===== src/rtl/axi_rd_burst_sched.sv =====
// Read DMA burst scheduler: splits one transfer into AXI INCR bursts (MAX_BURST cap, no 4 KB crossing)
// and tracks outstanding bursts through R-channel last beats.
module axi_rd_burst_sched #(
   parameter int ADDR_W          = 64,
   parameter int DATA_W          = 512,
   parameter int MAX_BURST       = 256,
   parameter int MAX_OUTSTANDING = 4
) (
   input  logic              clk,
   input  logic              rst,
   input  logic              init_read,
   input  logic [ADDR_W-1:0] read_start_addr,
   input  logic [31:0]       read_length,
   output logic              start_ready,
   output logic              ar_valid,
   input  logic              ar_ready,
   output logic [ADDR_W-1:0] ar_addr,
   output logic [7:0]        ar_len,
   output logic [2:0]        ar_size,
   output logic [1:0]        ar_burst,
   input  logic              r_valid,
   input  logic              r_ready,
   input  logic              r_last,
   input  logic [1:0]        r_resp,
   output logic              read_done,
   output logic              read_err
);
   localparam int BB = DATA_W / 8;
   localparam int SZ = $clog2(BB);
   localparam int OW = $clog2(MAX_OUTSTANDING + 1);

   typedef enum logic [1:0] {IDLE, ISSUE, DRAIN, DONE} state_e;

   state_e            state_q, state_d;
   logic [ADDR_W-1:0] addr_q, addr_d;
   logic [31:0]       rem_q, rem_d;
   logic [OW-1:0]     outst_q, outst_d;
   logic              err_q, err_d;
   logic [31:0]       room, bsize;
   logic              ar_hs, r_hs, r_end;

   always_ff @(posedge clk or posedge rst) begin
      if (rst) begin
         state_q <= IDLE;
         addr_q  <= '0;
         rem_q   <= '0;
         outst_q <= '0;
         err_q   <= 1'b0;
      end else begin
         state_q <= state_d;
         addr_q  <= addr_d;
         rem_q   <= rem_d;
         outst_q <= outst_d;
         err_q   <= err_d;
      end
   end

   always_comb begin
      state_d = state_q;
      addr_d  = addr_q;
      rem_d   = rem_q;
      outst_d = outst_q;
      err_d   = err_q;
      // beats left before the next 4 KB page boundary
      room    = (32'd4096 - {20'd0, addr_q[11:0]}) >> SZ;
      bsize   = rem_q;
      if (bsize > 32'(MAX_BURST)) bsize = 32'(MAX_BURST);
      if (bsize > room) bsize = room;
      ar_hs = ar_valid && ar_ready;
      r_hs  = r_valid && r_ready;
      // a stray last beat with nothing outstanding must not underflow the counter
      r_end = r_hs && r_last && (outst_q != '0);
      if (ar_hs && !r_end)      outst_d = outst_q + 1'b1;
      else if (!ar_hs && r_end) outst_d = outst_q - 1'b1;
      if ((state_q == ISSUE || state_q == DRAIN) && r_hs && (r_resp == 2'b10 || r_resp == 2'b11))
         err_d = 1'b1;
      case (state_q)
         IDLE: if (init_read) begin
            addr_d  = read_start_addr & ~ADDR_W'(BB - 1);
            rem_d   = read_length;
            err_d   = 1'b0;
            state_d = (read_length == 32'd0) ? DONE : ISSUE;
         end
         ISSUE: if (ar_hs) begin
            addr_d = addr_q + (ADDR_W'(bsize) << SZ);
            rem_d  = rem_q - bsize;
            if (rem_q == bsize) state_d = DRAIN;
         end
         DRAIN: if (outst_q == '0) state_d = DONE;
         DONE:  state_d = IDLE;
         default: state_d = IDLE;
      endcase
   end

   assign start_ready = (state_q == IDLE);
   assign ar_valid    = (state_q == ISSUE) && (outst_q < OW'(MAX_OUTSTANDING));
   assign ar_addr     = addr_q;
   assign ar_len      = (state_q == ISSUE) ? 8'(bsize - 32'd1) : 8'd0;
   assign ar_size     = 3'(SZ);
   assign ar_burst    = 2'b01;
   assign read_done   = (state_q == DONE);
   assign read_err    = err_q;

endmodule


===== config.mk =====
export PLATFORM = ihp-sg13g2
export DESIGN_NAME = axi_rd_burst_sched
export DESIGN_NICKNAME = d
export VERILOG_FILES = /design/src/rtl/axi_rd_burst_sched.sv
export SDC_FILE = /design/constraint.sdc
export NUM_CORES = 1
export LEC_CHECK = 0
export BUFFER_PORTS_ARGS = -buffer_cell sg13g2_buf_2
export CAP_MARGIN = 20
export CELL_PAD_IN_SITES_DETAIL_PLACEMENT = 0
export CELL_PAD_IN_SITES_GLOBAL_PLACEMENT = 1
export CORE_MARGIN = 22
export CORE_UTILIZATION = 43
export CTS_CLUSTER_DIAMETER = 30
export DETAILED_ROUTE_END_ITERATION = 8
export PLACE_DENSITY = 0.91
export SYNTH_ARGS = -nofsm -noshare
export SYNTH_HDL_FRONTEND = slang
export SYNTH_SLANG_ARGS = --single-unit

===== constraint.sdc =====
create_clock -name clk -period 3.1 [get_ports clk]
set_input_delay 0.62 -clock clk [delete_from_list [all_inputs] [get_ports clk]]
set_output_delay 0.62 -clock clk [all_outputs]
set_load 0.01 [all_outputs]

After elaboration in Yosys (flattened, before gate mapping)
Index checks and enable logic that the tools add are counted.

word-level totals
  flip-flop bits (word level) = 102
  input port bits = 105
  word-level logic and storage cells = 65

operators by class
  add/sub/neg operators = 6
  $lt $le $gt $ge = 3
  eq/ne operators = 10
  muxes and demuxes = 20
  reductions and logical operators = 21

operators with widths
  kind                                                                     number
  32-bit two-way mux                                                       4
  64-bit two-way mux                                                       2
  64-bit case mux with 2 select lines                                      1
  64-bit by 38-bit adder with 64-bit output                                1
  32-bit case mux with 2 select lines                                      1
  32-bit equality test                                                     1
  32-bit by 26-bit > comparator with 1-bit output                          1
  32-bit by 9-bit > comparator with 1-bit output, second input constant    1
  32-bit zero test                                                         1
  32-bit subtractor                                                        1
  13-bit by 12-bit subtractor with 14-bit output, first input constant     1
  2-bit two-way mux                                                        5
  1-bit logical AND                                                        9
  2-bit equality test, second input constant                               4
  8-bit two-way mux                                                        1
  2-bit case mux with 4 select lines                                       1
  8-bit by 1-bit subtractor with 8-bit output, second input constant       1
  3-bit two-way mux                                                        2
  2-bit by 1-bit inequality test with 1-bit output, second input constant  2
  2-bit inequality test, second input constant                             2
  4-bit AND reduction                                                      1
  2-bit nonzero test                                                       2
  3-bit by 1-bit adder with 3-bit output, second input constant            1
  3-bit zero test                                                          1
  other kinds (9)                                                          13

Logic depth before layout (Yosys ltp)
Gate-level depths: netlist of the first run.

  word-level depth = 8
  mapped depth = 20

Worst setup path before layout of the first run
Ideal clock, no wire load.

  kind = register to output
  start = register rem_q[17]
  end = output port ar_len[7]
  arrival time = 1.946 ns
  required time = 2.480 ns
  path slack = 0.534 ns
  stages on the path, launching flop included = 14
  path buffers = 3
  cell sequence = dfrbpq_1 -> buf_4 -> nor4_2 -> nand4_1 -> buf_4 -> or4_1 -> or3_1 -> nor3_2 -> a21oi_2 -> a21o_1 -> o21ai_1 -> nand2_1 -> nor4_1 -> buf_1

between the ends
  word-level cells in the longest chain between the ends = 6

RTL lines
  item                                             RTL line  source
  start: declaration                               36        logic [31:0] rem_q, rem_d;
  start signal: assignment                         52        rem_q <= rem_d;
  32-bit by 9-bit > comparator with 1-bit output   67        if (bsize > 32'(MAX_BURST)) bsize = 32'(MAX_BURST);
  32-bit two-way mux (*)                           67
  32-bit by 26-bit > comparator with 1-bit output  68        if (bsize > room) bsize = room;
  32-bit two-way mux (*)                           68
  8-bit by 1-bit subtractor with 8-bit output (*)  98        assign ar_len = (state_q == ISSUE) ? 8'(bsize - 32'd1) : 8'd0;
  8-bit two-way mux (*)                            98
  end: declaration                                 18        output logic [7:0] ar_len,

Every way passes the cells marked *; elsewhere a longest branch is shown, timed or not.

Final worst setup path of the first run
  start = register rem_q[12]
  end = output port ar_len[2]

The elaborated chain is that of the path after synthesis.

==> flow_summary.yaml, run 1 <==
grt:
  grt_pass1_wl_um: 55900
  grt_remaining_overflow: 0
  grt_usage_pct: 9.90
  grt_pass1_vias: 8129
  grt_antenna_before_repair: 0
  grt_max_degree: 17
cts:
  cts_tree: "done"
  cts_made_buffers: 17
  root_buffer: "buf_8"
  holdBufCountCts: 0
  clk_latency_ns: 0.30
  path_clk_slew_ns: 0.03
  htree_levels: 4
  cts_buffer_depth: 2
  cts.sinks: 96
cells_and_area:
  finalNonFillerCells: 1228
  seqCellArea_um2: 4710
  fillers: 1877
  layout_commonest_cell: "buf_2"
  final_cell_mix: "buf_2, nor2_1, buf_1"
  area_delta_synth_final_pct: 17.1
  fin_nets: 1335
  multi_input_area_um2: 7650
  final_layout_size_suffix_gt1_share_pct: 19.0
  diodes: 0
setup_path:
  end_kind: "primary output"
  crit_top_cell: "buf_2"
  slowest_stage: "or4_1"
  slowest_delay_ns: 0.25
  cp_data_required_time_ns: 2.48
  critPathMaxFanout: 7
  crit_path_start_kind: "flop"
  path_cells: "nor4_2 -> nand4_1 -> buf_2 -> or4_1 -> or3_1 -> nor3_2 -> a21o_2 -> buf_2 -> buf_2 -> nand4_1 -> and3_1 -> buf_2"
  crit_type: "flop to primary output"
  crit_arrival_ns: 2.32
  critPathBufInv: 4
  path_delay_family: "simple AND/OR/NAND/NOR gates"
detailed_routing:
  vias: 8231
  drtAntennaViolNets: 0
  firstDrtPassIters: 4
  wirelength_um: 37200
  wire_per_inst_um: 30.3
  first_iter_violations: 481
  drc: 0
  drt-vias-per-instance: 6.70
synth:
  yosys_register_bits: 96
  ys.flop_type: "dfrbpq_1"
  synthTopCellsByArea: "dfrbpq_1, o21ai_1, a221oi_1"
  synth.avg_cell_area_um2: 13.4
  ys_seq_area_share_pct: 34.5
  post-synth-top-area-cell: "dfrbpq_1"
  synthDistinctLibCells: 38
  syn_area_um2: 13700
  synth.top_cell.area_share_pct: 34.5
  syn_inst: 1018
  ys_warn_count: 1
pwr:
  p_per_area_nw_per_um2: 458
  power_leakage_nw: 1010
  vdd_drop_max_v: 0.00872
sta:
  rsz0062_at_grt: "no"
  timing.fmax_ghz: 0.340
  tightestPinTransition_ns: 0.370
  finalSetupTns_ns: 0
  slew_headroom_pct: 85.3
  slew_violations: 0
  drv_fanout: 1
  hold_violations: 0
  period_needed_ns: 2.94
  fin_crit_sh_pct: 95.0
  setup_viol: 0
  clock_skew_ns: 0.00413
placement:
  place.detailed.hpwl_um: 29700
  gp_congestion: 0.568
  io_buffers: 167
  dp_cells: 1194
outcome:
  status: "finished with violations"
  violations: "fanout limit"
die:
  io_pins: 186
  rows: 46
  fp.dieH_um: 222
  initial_core_util_pct: 44.1
  n_tap_cell: 0
  coreArea_um2: 31000
  die_w_um: 222
  die_area_um2: 49400
min_path:
  min_path_type: "flop to flop"
run:
  drv_cap: 0
[synthesized netlist by cell type (32+ instances only)]
| master | n |
|---|---|
| nor3_1 | 51 |
| inv_1 | 51 |
| nor4_1 | 32 |
| nor2_1 | 117 |
| nand3_1 | 36 |
| dfrbpq_1 | 96 |
| buf_1 | 80 |
| and2_1 | 41 |
| a21oi_1 | 55 |
| a221oi_1 | 59 |
| o21ai_1 | 95 |
| nand2_1 | 64 |
[cell type report]
| type | instances | area share (%) |
|---|---|---|
| Tie cell | 11 | 0.499 |
| Multi-Input combinational cell | 755 | 47.8 |
| Inverter | 51 | 1.74 |
| Timing Repair Buffer | 298 | 15.8 |
| Clock buffer | 17 | 4.69 |
| Sequential cell | 96 | 29.5 |
[flip-flops by register name, indices dropped and copies added (netlist names)]
signal    cells
ar_addr      58
outst_q       3
read_err      1
rem_q        32
state_q       2
[what timing repair did]
item	in CTS	in global routing
setup buffers	5	12
setup endpoints to repair	6	33
pin swaps	3	10
hold endpoints to repair	0	0
resized for setup	1	11
gates cloned	0	0
[worst reg2reg max path: stages (launching register included)]
cell and delay, ns:
dfrbpq_1 0.23, nor4_2 0.17, nand4_1 0.13, buf_2 0.11
or4_1 0.25, or3_1 0.19, nor3_2 0.14, a21o_2 0.20
buf_1 0.11, mux2_1 0.19, nand4_1 0.06, nand4_1 0.14
buf_4 0.14, a21o_1 0.14, buf_1 0.18, nor2_2 0.19
a221oi_1 0.12
[where the power goes]
| group | internal [mW] | total (mW) | switching (mW) |
|---|---|---|---|
| clock network | 0.773 | 1.16 | 0.387 |
| logic | 1.30 | 3.31 | 2.01 |
| registers | 2.44 | 2.85 | 0.409 |
[logic make-up after synthesis]
| kind of cell | share of synthesized area, % |
|---|---|
| buffers and inverters | 9.62 |
| other | 0.106 |
| AOI/OAI and AO/OA | 20.2 |
| muxes | 1.08 |
| xor gates and xnor gates | 2.13 |
| DFF | 34.5 |
| and+or+nand+nor | 32.4 |
[final timing paths]
kind                                to       from  slack [ns]  cells after the start
setup / recovery             ar_len[2]  rem_q[12]        0.16                     12
hold reg to reg              rem_q[29]  rem_q[29]        0.30                      2
setup reg to reg           ar_addr[27]  rem_q[12]        0.27                     16
min in group asynchronous     read_err        rst        0.70                      2
hold / removal               rem_q[29]  rem_q[29]        0.30                      2
max in group asynchronous  ar_addr[35]        rst        1.66                      5
[stage by stage]
stage	hold WS, ns	util, %	power, mW	cell area, µm²	setup WS (ns)
floorplan	0.269	-	5.06	13700	0.534
global placement	0.287	48.6	5.97	15100	0.155
detailed placement	0.297	48.6	6.06	15100	0.0761
CTS	0.301	51.2	7.25	15900	0.000199
global route	0.309	51.6	7.79	16000	0.00502
finish	0.302	51.6	7.32	16000	0.155
[per-layer routing]
metal	part of all wire, %	global-route usage, %	routed length (µm)
Metal2	50	23.8	18800
Metal3	46	16.5	17100
Metal4	3.6	0.109	1340
Metal5	0	0	0
Power figures use the tool's default switching activity.
==> run 2, diff against run 1 <==
--- a/config.mk
+++ b/config.mk
@@ -5,15 +5,16 @@
 export SDC_FILE = /design/constraint.sdc
 export NUM_CORES = 1
 export LEC_CHECK = 0
+export ABC_AREA = 1
 export BUFFER_PORTS_ARGS = -buffer_cell sg13g2_buf_2
 export CAP_MARGIN = 20
 export CELL_PAD_IN_SITES_DETAIL_PLACEMENT = 0
 export CELL_PAD_IN_SITES_GLOBAL_PLACEMENT = 1
-export CORE_MARGIN = 22
-export CORE_UTILIZATION = 43
+export CORE_UTILIZATION = 42
 export CTS_CLUSTER_DIAMETER = 30
 export DETAILED_ROUTE_END_ITERATION = 8
 export PLACE_DENSITY = 0.91
 export SYNTH_ARGS = -nofsm -noshare
 export SYNTH_HDL_FRONTEND = slang
 export SYNTH_SLANG_ARGS = --single-unit
+export TNS_END_PERCENT = 20
==> run 2 against run 1 <==
  * The run ends with fanout limit, setup timing unresolved
  * Total power rose by 26%
  * Clock skew rose by 0.0022 ns
  * Register-to-register slack got worse by 0.88 ns
  * Critical path type is now flop to flop
==> flow_summary.yaml, run 2 <==
placement:
  gp_congestion: 0.535
  placed_cell_area_um2: 15800
  io_buffers: 167
  place.detailed.hpwl_um: 27100
run:
  drv_cap: 0
sta:
  period_needed_ns: 3.71
  finalSetupTns_ns: -15.97
  setup_viol: 65
  drv_fanout: 1
  timing.fmax_ghz: 0.270
  clock_skew_ns: 0.00635
  finalWorstSetupSlack_ns: -0.606
  hold_ws_ns: 0.292
  hold_violations: 0
  rsz0062_at_grt: "yes"
  slew_violations: 0
  fin_crit_sh_pct: 120
  tightestPinTransition_ns: 0.356
  slew_headroom_pct: 85.8
grt:
  grt_pass1_vias: 8400
  grt_remaining_overflow: 0
  grt_antenna_before_repair: 0
  grt_usage_pct: 10.6
  grt_max_degree: 17
  grt_pass1_wl_um: 55000
synth:
  yosys_register_bits: 96
  synth.avg_cell_area_um2: 12.6
  synth.top_cell.area_share_pct: 36.2
  synthTopCellsByArea: "dfrbpq_1, o21ai_1, nand2_1"
  synthDistinctLibCells: 32
  syn_inst: 1031
  ys_seq_area_share_pct: 36.2
  ys_warn_count: 1
  ys.flop_type: "dfrbpq_1"
  post-synth-top-area-cell: "dfrbpq_1"
  syn_area_um2: 13000
  synth.top_cells.by_count: "nand2_1, o21ai_1, inv_1, dfrbpq_1, nor2_1"
setup_path:
  slowest_delay_ns: 0.19
  crit_path_start_kind: "flop"
  end_kind: "flop"
  crit_top_cell: "buf_1"
  r2r_slack_ns: -0.61
  crit_arrival_ns: 3.88
  cp_data_required_time_ns: 3.28
  critPathMaxFanout: 7
  slowest_stage: "dfrbpq_2"
  crit_type: "flop to flop"
detailed_routing:
  wire_per_inst_um: 23.9
  wirelength_um: 36300
  first_iter_violations: 423
  drtAntennaViolNets: 0
  top_layer_used: "Metal4"
  drt-vias-per-instance: 5.65
  firstDrtPassIters: 5
  wl_metal4_um: 1930
  metal2_length_um: 18900
  metal3_length_um: 15500
  vias: 8566
  drc: 0
outcome:
  status: "finished with violations"
  violations: "fanout limit, setup timing"
pwr:
  finalPower_mw: 9.19
  swShare_pct: 39.3
  vdd_drop_max_v: 0.0183
  power_leakage_nw: 889
  p_seq_share_pct: 32.2
  pwr-share-clk_pct: 12.6
  p_per_area_nw_per_um2: 516
  p_int_mw: 5.58
  p_comb_share_pct: 55.2
  switchingPower_mw: 3.62
die:
  n_tap_cell: 0
  rows: 46
  io_pins: 186
  initial_core_util_pct: 42.6
  fp.dieH_um: 211
  coreArea_um2: 30500
  die_w_um: 211
  die_area_um2: 44400
cts:
  root_buffer: "buf_8"
  clk_latency_ns: 0.30
  cts_tree: "done"
  path_clk_slew_ns: 0.03
  cts.sinks: 96
  cts_buffer_depth: 2
  htree_levels: 4
  cts_made_buffers: 17
cells_and_area:
  largest_reg_flops: 58
  fin_area_um2: 17800
  diodes: 0
  fin_util_pct: 58.5
  layout_commonest_cell: "buf_1"
  fin_nets: 1623
  area_delta_synth_final_pct: 37.4
  final_layout_size_suffix_gt1_share_pct: 25.1
  final_cell_mix: "buf_1, buf_2, o21ai_1"
min_path:
  min_path_type: "flop to flop"
[run 2: changes by cell type in the layout (fill, tap and decap cells not counted), moves of 24 or more]
cell / change
buf_1: +193
nand2_1: +60
a21o_1: +24
nor2_2: +43
a221oi_1: -59
and2_1: -41
nor3_1: -41
inv_1: +80
o21ai_1: +51
nor2_1: -67
xnor2_1: +30
nand2_2: +53
[run 2: power by group through the flow]
stage                     clock network (mW)  registers, mW  logic (mW)
after global routing                    1.21           3.02        5.63
after floorplan                            0           3.01        2.59
after CTS                               1.17           2.96        4.75
after detailed placement                   0           2.96        4.18
final                                   1.15           2.96        5.08
after global placement                     0           2.95        4.08
[run 2: per-layer routing]
layer   up-vias  global-route usage (%)
Metal5        -                       0
Metal2     3877                    26.7
Metal3      292                    16.4
Metal4        0                   0.349
Metal1     4397                       -
[run 2: kinds of logic (layout without fill, tap and decap cells)]
| logic type | count (synthesis) | in the layout | share of synthesized area [%] |
|---|---|---|---|
| compound gates | 270 | 270 | 20.2 |
| xor+xnor | 54 | 54 | 6.04 |
| buf+inv | 203 | 679 | 10.4 |
| flops | 96 | 96 | 36.2 |
| other cells | 2 | 11 | 0.112 |
| simple gates | 406 | 406 | 27.0 |
[run 2: path summary, 6_finish.rpt]
kind,start,end,depth (start not counted)
min reg2reg,read_err,read_err,2
max reg2reg,rem_q[13],ar_addr[9],52
max in group asynchronous,rst,rem_q[6],5
min in group asynchronous,rst,ar_addr[61],2
min,read_err,read_err,2
max,rem_q[13],ar_addr[9],52
[run 2: layout make-up]
type,count,area (µm²)
Timing Repair Buffer,515,4200
Sequential cell,96,4710
Multi-Input combinational cell,730,7250
Fill cell,1736,12600
Clock buffer,17,749
Inverter,147,844
Tie cell,11,79.8
[run 2: through the flow]
stage | worst slack, ns | cells
global route | -0.840 | 1516
CTS | -0.282 | 1511
detailed placement | -0.301 | 1383
floorplan | -0.106 | 1040
global placement | -0.234 | 1383
finish | -0.606 | 1516
[run 2: timing repair]
item / in CTS / in global routing
setup endpoints to repair: 53 / 82
resized for setup: 57 / 59
endpoints found under the hold margin: 0 / 0
hold buffers: 0 / 0
pin swaps: 29 / 35
setup buffers: 111 / 35
[run 2: worst max-delay path, delay by kind of cell (launching register included)]
family	cells	cell delay, ns
XOR/XNOR	1	0.10
buffers and inverters	27	1.82
flip-flops	1	0.19
AND/OR/NAND/NOR	22	1.31
AO/OA/AOI/OAI	2	0.16
==> run 3, diff against run 2 <==
--- a/config.mk
+++ b/config.mk
@@ -6,7 +6,7 @@
 export NUM_CORES = 1
 export LEC_CHECK = 0
 export ABC_AREA = 1
-export BUFFER_PORTS_ARGS = -buffer_cell sg13g2_buf_2
+export BUFFER_PORTS_ARGS = -buffer_cell sg13g2_buf_4
 export CAP_MARGIN = 20
 export CELL_PAD_IN_SITES_DETAIL_PLACEMENT = 0
 export CELL_PAD_IN_SITES_GLOBAL_PLACEMENT = 1
==> run 3 against run 2 <==
  * The flow still finishes with violations (fanout limit, setup timing)
  * Combinational power rose by 4.9%
  * Fmax down 2.8%
  * Highest routed layer is now Metal5
  * Die area unchanged
  * Cell count hardly changed
  * Core utilization up 2.8 points
  * Sequential power hardly changed
  * Total power grew 3.0%
  * Register-to-register slack worse by 0.11 ns
  * Global-route usage down 0.24 points
  * Worst setup slack worse by 0.11 ns
  * Wire length down 0.25%
  * Via count down 0.74%
==> flow_summary.yaml, run 3 (synthesis results as in run 2) <==
die:
  die_w_um: 211
  coreArea_um2: 30500
  fp.dieH_um: 211
  io_pins: 186
  n_tap_cell: 0
  initial_core_util_pct: 42.6
  rows: 46
  die_area_um2: 44400
outcome:
  violations: "fanout limit, setup timing"
  status: "finished with violations"
cells_and_area:
  area_delta_synth_final_pct: 43.9
  layout_commonest_cell: "buf_1"
  fin_area_um2: 18700
  diodes: 0
  fin_nets: 1622
  largest_reg_flops: 58
  final_layout_size_suffix_gt1_share_pct: 24.6
  final_cell_mix: "buf_1, buf_4, o21ai_1"
grt:
  grt_max_degree: 17
  grt_pass1_wl_um: 53800
  grt_remaining_overflow: 0
  grt_usage_pct: 10.3
  grt_pass1_vias: 8339
  grt_antenna_before_repair: 0
sta:
  slew_headroom_pct: 87.9
  drv_fanout: 1
  hold_violations: 0
  rsz0062_at_grt: "yes"
  tightestPinTransition_ns: 0.303
  fin_crit_sh_pct: 123
  clock_skew_ns: 0.00494
  setup_viol: 66
  timing.fmax_ghz: 0.262
  slew_violations: 0
  period_needed_ns: 3.81
  finalWorstSetupSlack_ns: -0.713
detailed_routing:
  wire_per_inst_um: 23.9
  wl_metal4_um: 1790
  metal2_length_um: 18700
  drc: 0
  vias: 8503
  wirelength_um: 36200
  metal3_length_um: 15700
  drtAntennaViolNets: 0
  firstDrtPassIters: 5
  top_layer_used: "Metal5"
  first_iter_violations: 529
  drt-vias-per-instance: 5.61
pwr:
  p_int_mw: 5.79
  pwr-share-clk_pct: 12.2
  finalPower_mw: 9.47
  swShare_pct: 38.8
  power_leakage_nw: 863
  p_seq_share_pct: 31.5
  vdd_drop_max_v: 0.0102
  switchingPower_mw: 3.68
  p_comb_share_pct: 56.3
  p_per_area_nw_per_um2: 507
cts:
  htree_levels: 4
  cts_made_buffers: 17
  cts_tree: "done"
  clk_latency_ns: 0.30
  root_buffer: "buf_8"
  cts.sinks: 96
  cts_buffer_depth: 2
  path_clk_slew_ns: 0.03
  holdBufCountCts: 0
placement:
  place.detailed.hpwl_um: 27400
  gp_congestion: 0.535
  placed_cell_area_um2: 16700
  io_buffers: 167
setup_path:
  crit_top_cell: "buf_1"
  crit_type: "flop to flop"
  crit_path_start_kind: "flop"
  crit_arrival_ns: 3.98
  slowest_delay_ns: 0.19
  end_kind: "flop"
  cp_data_required_time_ns: 3.26
  critPathMaxFanout: 7
  slowest_stage: "dfrbpq_2"
min_path:
  min_path_type: "flop to flop"
run:
  drv_cap: 0
[run 3: worst max-delay path: cells and delay by family, from the launching register on]
kind / cells / cell delay (ns)
flops: 1 / 0.19
compound gates: 2 / 0.13
simple gates: 19 / 1.19
xor+xnor: 2 / 0.27
buf+inv: 26 / 1.90
[run 3: stage by stage]
stage | hold slack, ns | TNS, ns | utilization (%) | cells | worst slack [ns]
3_3_place_gp | 0.288 | -7.16 | 54.9 | 1389 | -0.237
5_1_grt | 0.315 | -42.32 | 61.3 | 1515 | -0.960
6_report | 0.298 | -19.72 | 61.3 | 1515 | -0.713
2_1_floorplan | 0.277 | -0.997 | - | 1040 | -0.106
4_1_cts | 0.300 | -10.29 | 59.0 | 1451 | -0.293
3_5_place_dp | 0.291 | -11.26 | 54.9 | 1389 | -0.342
[run 3: power groups by stage]
stage	sequential, mW	clock, mW	combinational, mW
after floorplan	3.01	0	2.59
after global placement	2.96	0	4.31
after detailed placement	2.97	0	4.42
after CTS	2.97	1.17	4.71
after global routing	3.03	1.21	5.89
final	2.98	1.15	5.33
[run 3: routing by layer]
metal	track usage, %	up-vias
Metal3	16.7	260
Metal2	25.2	3852
Metal4	0.399	2
Metal1	-	4389
Metal5	0	-
[run 3: area by class of cell]
| class | instances | area (µm²) |
|---|---|---|
| Tie cell | 11 | 79.8 |
| Sequential cell | 96 | 4710 |
| Inverter | 147 | 846 |
| Fill cell | 1670 | 11800 |
| Clock buffer | 17 | 749 |
| Multi-Input combinational cell | 730 | 7240 |
| Timing Repair Buffer | 514 | 5050 |
[run 3: timing repair]
action | CTS | global route
gates resized for setup | 39 | 68
setup buffers | 45 | 91
hold endpoints to repair | 0 | 0
pin swaps | 18 | 28
endpoints found under the setup margin | 61 | 81
[run 3: final timing paths]
kind	from	end	slack (ns)	cells after the start
worst max register to register	rem_q[16]	rem_q[1]	-0.71	49
min in group asynchronous	rst	ar_addr[61]	0.62	2
max in group asynchronous	rst	rem_q[6]	1.66	6
worst max-delay path	rem_q[16]	rem_q[1]	-0.71	49
worst min-delay path	read_err	read_err	0.30	2
worst min register to register	read_err	read_err	0.30	2
